`src/rtl/pipe_pkg.sv`:
```
// Shared EX/MEM pipeline types: payload struct sized to the widest supported
// configuration and the skid-stage state encoding.
package pipe_pkg;

  localparam int unsigned PL_XLEN    = 64;
  localparam int unsigned PL_REG_AW  = 8;
  localparam int unsigned PL_WBSEL_W = 4;

  typedef enum logic [1:0] {
    EMPTY = 2'd0,
    BUSY  = 2'd1,
    FULL  = 2'd2
  } stage_state_e;

  // Instances narrower than the maximum keep the unused upper bits at zero.
  typedef struct packed {
    logic                  we;
    logic [PL_REG_AW-1:0]  rd;
    logic [PL_WBSEL_W-1:0] wbsel;
    logic [PL_XLEN-1:0]    pc;
    logic [PL_XLEN-1:0]    imm;
    logic [PL_XLEN-1:0]    data_b;
    logic [PL_XLEN-1:0]    alu_out;
  } ex_mem_pl_t;

endpackage

```
`src/rtl/pipe_reg_ex_mem_skid.sv`:
```
// EX/MEM pipeline register with a one-entry skid buffer so in_ready comes
// straight from a flop while still sustaining one transfer per cycle.
module pipe_reg_ex_mem_skid
  import pipe_pkg::*;
#(
  parameter int unsigned XLEN    = 32,
  parameter int unsigned REG_AW  = 5,
  parameter int unsigned WBSEL_W = 2
) (
  input  logic               clk,
  input  logic               rst,
  input  logic               flush,
  input  logic               in_valid,
  output logic               in_ready,
  input  logic               ex_we,
  input  logic [REG_AW-1:0]  ex_rd,
  input  logic [WBSEL_W-1:0] ex_WBSel,
  input  logic [XLEN-1:0]    ex_pc,
  input  logic [XLEN-1:0]    ex_imm,
  input  logic [XLEN-1:0]    ex_DataB,
  input  logic [XLEN-1:0]    ex_ALU_out,
  output logic               out_valid,
  input  logic               out_ready,
  output logic               mem_we,
  output logic [REG_AW-1:0]  mem_rd,
  output logic [WBSEL_W-1:0] mem_WBSel,
  output logic [XLEN-1:0]    mem_pc,
  output logic [XLEN-1:0]    mem_imm,
  output logic [XLEN-1:0]    mem_DataB,
  output logic [XLEN-1:0]    mem_ALU_out
);

  stage_state_e state_q, state_d;
  ex_mem_pl_t   main_q, main_d;
  ex_mem_pl_t   skid_q, skid_d;
  logic         in_ready_q, in_ready_d;
  logic         out_valid_q, out_valid_d;
  ex_mem_pl_t   in_pl;
  logic         in_fire;
  logic         out_fire;

  // Incoming payload, widened to the storage format with x0 writes suppressed.
  always_comb begin
    in_pl         = '0;
    in_pl.we      = ex_we && (ex_rd != '0);
    in_pl.rd      = PL_REG_AW'(ex_rd);
    in_pl.wbsel   = PL_WBSEL_W'(ex_WBSel);
    in_pl.pc      = PL_XLEN'(ex_pc);
    in_pl.imm     = PL_XLEN'(ex_imm);
    in_pl.data_b  = PL_XLEN'(ex_DataB);
    in_pl.alu_out = PL_XLEN'(ex_ALU_out);
  end

  assign in_fire  = in_valid && in_ready_q;
  assign out_fire = out_valid_q && out_ready;

  always_comb begin
    state_d     = state_q;
    main_d      = main_q;
    skid_d      = skid_q;
    in_ready_d  = in_ready_q;
    out_valid_d = out_valid_q;
    if (flush) begin
      state_d     = EMPTY;
      main_d      = '0;
      skid_d      = '0;
      in_ready_d  = 1'b1;
      out_valid_d = 1'b0;
    end else begin
      unique case (state_q)
        EMPTY: begin
          if (in_fire) begin
            main_d      = in_pl;
            state_d     = BUSY;
            out_valid_d = 1'b1;
          end
        end
        BUSY: begin
          if (in_fire && out_fire) begin
            main_d = in_pl;
          end else if (in_fire) begin
            skid_d     = in_pl;
            state_d    = FULL;
            in_ready_d = 1'b0;
          end else if (out_fire) begin
            // Clear we on drain so mem_we stays low while nothing is valid.
            main_d.we   = 1'b0;
            state_d     = EMPTY;
            out_valid_d = 1'b0;
          end
        end
        FULL: begin
          if (out_fire) begin
            main_d     = skid_q;
            state_d    = BUSY;
            in_ready_d = 1'b1;
          end
        end
        default: begin
          state_d     = EMPTY;
          main_d      = '0;
          skid_d      = '0;
          in_ready_d  = 1'b1;
          out_valid_d = 1'b0;
        end
      endcase
    end
  end

  always_ff @(posedge clk) begin
    if (rst) begin
      state_q     <= EMPTY;
      main_q      <= '0;
      skid_q      <= '0;
      in_ready_q  <= 1'b1;
      out_valid_q <= 1'b0;
    end else begin
      state_q     <= state_d;
      main_q      <= main_d;
      skid_q      <= skid_d;
      in_ready_q  <= in_ready_d;
      out_valid_q <= out_valid_d;
    end
  end

  assign in_ready    = in_ready_q;
  assign out_valid   = out_valid_q;
  assign mem_we      = main_q.we;
  assign mem_rd      = REG_AW'(main_q.rd);
  assign mem_WBSel   = WBSEL_W'(main_q.wbsel);
  assign mem_pc      = XLEN'(main_q.pc);
  assign mem_imm     = XLEN'(main_q.imm);
  assign mem_DataB   = XLEN'(main_q.data_b);
  assign mem_ALU_out = XLEN'(main_q.alu_out);

endmodule

```
`config.mk`:
```
export PLATFORM = ihp-sg13g2
export DESIGN_NAME = pipe_reg_ex_mem_skid
export DESIGN_NICKNAME = d
export VERILOG_FILES = /design/src/rtl/pipe_pkg.sv /design/src/rtl/pipe_reg_ex_mem_skid.sv
export SDC_FILE = /design/constraint.sdc
export NUM_CORES = 1
export LEC_CHECK = 0
export ABC_CLOCK_PERIOD_IN_PS = 1400
export BUFFER_PORTS_ARGS = -buffer_cell sg13g2_buf_2
export CAP_MARGIN = 0
export CORE_MARGIN = 22
export CORE_UTILIZATION = 58
export CTS_BUF_LIST = sg13g2_buf_8
export DETAILED_ROUTE_END_ITERATION = 10
export PLACE_DENSITY_LB_ADDON = 0.05
export SYNTH_ARGS = -nofsm -noshare
export SYNTH_HDL_FRONTEND = slang
export SYNTH_SLANG_ARGS = --single-unit
```
`constraint.sdc`:
```
create_clock -name clk -period 1.4 [get_ports clk]
set_input_delay 0.07 -clock clk [delete_from_list [all_inputs] [get_ports clk]]
set_output_delay 0.07 -clock clk [all_outputs]
set_load 0.02 [all_outputs]
```
==> metrics.md <==
| Metric | Value |
|---|---|
| Tap Count | 0 |
| TritonCTS buffer count | 44 |
| Area leader, netlist | dfrbpq_1 |
| Drt initial violations | 800 |
| Final nets | 2478 |
| Largest net degree at the start of global routing | 9 |
| CP max stage delay | 360 ps |
| CTS root buffer | buf_8 |
| Mapped Avg Cell Area | 16.9 um2 |
| Post-DP HPWL | 50400 um |
| # port buffers | 278 |
| Share of cells above drive strength 1 | 21.7% |
| CP required | 1550 ps |
| Max Cap Viol | 0 |
| H-tree levels | 3 |
| Longest Clk Path Bufs | 3 |
| Peak supply drop | 8.75 mV |
| Worst reg2reg startpoint | state_q[1] |
| Vias per cell | 5.92 |
| Initial antenna violation count | 0 |
| R2R cell count | 8 |
| ANT nets after route | 0 |
| CTS clock-pin slew for the worst setup and hold paths | 40 ps |
| Worst-Margin Slew | 272 ps |
| Worst-path cell chain | dlygate4sd3_1 -> buf_2 -> or2_2 -> buf_8 -> buf_1 -> buf_1 -> buf_2 -> nor3_2 |
| Period minus WS final | 1330 ps |
| Final Hold Fails | 0 |
| DR WL/cell | 26.6 um |
| Vert. Die Dim | 260 um |
| Status | finished clean |
| Worst Skew | 8.78 ps |
| DIE WIDTH | 260 um |
| Num ports | 279 |
| Post-synthesis sequential area ratio | 50.1% |
| Sum of negative setup slack | 0 ps |
| Synth top area share | 50.1% |
| Number of global-route vias before repair | 14300 |
| Routability Congestion | 0.571 |
| Number of fill cells | 2199 |
| Slowest-stage cell, CP | dlygate4sd3_1 |
| Top cells by area, synth | dfrbpq_1 (50%), a21oi_1 (7.9%), nor4_1 (5.4%), o21ai_1 (4.8%), nand3_1 (4.7%) |
| Number of inserted diodes | 0 |
| Hold path start | ex_ALU_out[30] |
| Post-synthesis cell area | 27000 um2 |
| Cells on Worst Hold Path | 4 |
| Startpoint Class | primary input |
| Most used DFF post-synth | dfrbpq_1 |
| Final-report max-slew violation count | 0 |
| Slew headroom | 89.2% |
| #FFs+latches synth | 276 |
| Metal3 WL post-DR | 27400 um |
| Rows | 56 |
| First-pass GRT wire length | 95900 um |
| Skew-Pair Late Insertion Delay | 290 ps |
| Area Growth Syn to Fin | 23.0% |
| Power per Cell Area | 528 nW/um2 |
| WP data arrival | 1490 ps |
| Final period utilization | 95.1% |
| Die area | 67500 um2 |
| Critical path class | in2reg |
| Capture point of the worst reg-to-reg path | mem_ALU_out[30] |
| Placed cells | 2287 |
| Max FO, Critical Path | 8 |
| Placeable Area | 45600 um2 |
| Peak Freq | 751 MHz |
| Metal4 wire len | 2250 um |
| Max-fanout violation count | 0 |
| Total global routing overflow | 0 |
| Synth unique cells | 30 |
| Worst Setup End Kind | flop |
| R2R Setup Slk | 70 ps |
| Routed Wire Length | 62300 um |
| Total iterations of the first detailed-routing run | 5 |
| Post-route insts no fill | 2341 |
| Initial Utilization | 59.2% |
| Hold-critical path endpoint | skid_q[30] |
| Gr usage total | 11.8% |
| Clock Sinks | 276 |
| Synth warnings | 1 |
| Synth Instances | 1596 |
| HP Class | in2reg |
| Finish-stage setup viols | 0 |
| DRC viols | 0 |
| Metal2 WL | 32600 um |
| Via count | 13900 |
| CTS tree | done |
| Leak Pwr | 947 nW |
==> kinds of logic after synthesis <==
| logic type | count (synthesis) | synth area share (%) |
|---|---|---|
| flops | 276 | 50.1 |
| buf+inv | 192 | 9.04 |
| compound gates | 425 | 15.2 |
| simple gates | 702 | 25.7 |
| other cells | 1 | 0.0269 |
==> cells in the final DEF (no fill, tap or decap) <==
master         count
or2_2              1
inv_4              1
dfrbpq_2           1
nor2b_2            1
nand4_1            1
a21o_1             4
dlygate4sd3_1      3
buf_8             68
nor4_2             2
a21oi_2           41
buf_2            335
buf_1            236
a22oi_1            1
nor2_2             1
inv_1              5
nand3b_1           1
nor3_2            40
nor2b_1          137
tiehi            276
nand2b_2           1
nor2_1             1
nand2_1            1
nor3_1            98
and2_2             1
nor4_1           134
nand3_1          140
nand2_2            1
o21ai_1          142
buf_4             14
a221oi_1           1
dfrbpq_1         275
and2_1           135
a21oi_1          236
nand2b_1           6
==> synthesized netlist by cell type, drive strengths merged (4+ instances only) <==
cell type and instances:
a21oi 277, dfrbpq 276, buf 187, o21ai 142, nand3 140, nor2b 138
nor3 138, and2 136, nor4 136, nand2b 7, inv 5, a21o 4
==> registers in the layout (all words and copies together) (netlist names) <==
register,cells
in_ready,1
mem_imm,32
mem_WBSel,2
skid_q,136
state_q,2
mem_pc,32
mem_ALU_out,32
mem_rd,5
mem_we,1
mem_DataB,32
out_valid,1
==> worst max-delay path, delay by kind of cell <==
kind          cells  cell delay, ps
simple gates      2             340
buf+inv           6            1070
==> per-stage QoR <==
stage               hold WS, ps  total power (W)  setup slack [ps]  utilization (%)  cell area, um2
floorplan                   188           0.0124               299                -           29000
global placement            281           0.0130              6.08             70.0           31900
detailed placement          283           0.0130             -79.6             70.0           31900
CTS                        19.3           0.0176              4.00             72.7           33200
global route               3.32           0.0180             -5.99             72.8           33200
finish                     43.4           0.0175              68.4             72.8           33200
==> layer usage <==
layer	vias up	track usage (%)	share of wire, %
Metal5	-	0	0.045
Metal2	6370	29.7	52
Metal3	359	18.4	44
Metal4	2	0.370	3.6
Metal1	7129	-	-
==> repair_timing <==
action | in CTS | in global routing
setup buffers | 1 | 1
hold buffers | 3 | 0
pin swaps | 1 | 1
endpoints found under the hold margin | 2 | 0
endpoints found under the setup margin | 20 | 96
gates resized for setup | 2 | 19
==> how the worst max path moves through the flow <==
stage	end	start	depth (start not counted)
global placement	mem_imm[15]	state_q[1]	7
global route	mem_pc[29]	state_q[1]	8
finish	mem_DataB[17]	rst	8
floorplan	mem_DataB[15]	in_ready	8
CTS	mem_imm[14]	state_q[1]	8
detailed placement	mem_pc[18]	state_q[1]	9
==> power by group <==
part           total, W  internal, W  switching [W]
combinational   0.00191     0.000748        0.00116
sequential       0.0110       0.0109      0.0000844
clock           0.00461      0.00258        0.00202
==> final cells by class <==
type | count | area (um2) | share of cell area, %
clock buffers | 49 | 1160 | 3.48
inverters | 5 | 27.2 | 0.0819
flip-flops and latches | 276 | 13500 | 40.7
multi-input cells | 1127 | 11000 | 33.3
clock inverters | 1 | 10.9 | 0.0328
repair buffers | 607 | 5450 | 16.4
tie cells | 276 | 2000 | 6.03
Note: power is estimated with default switching activity, not from simulation.
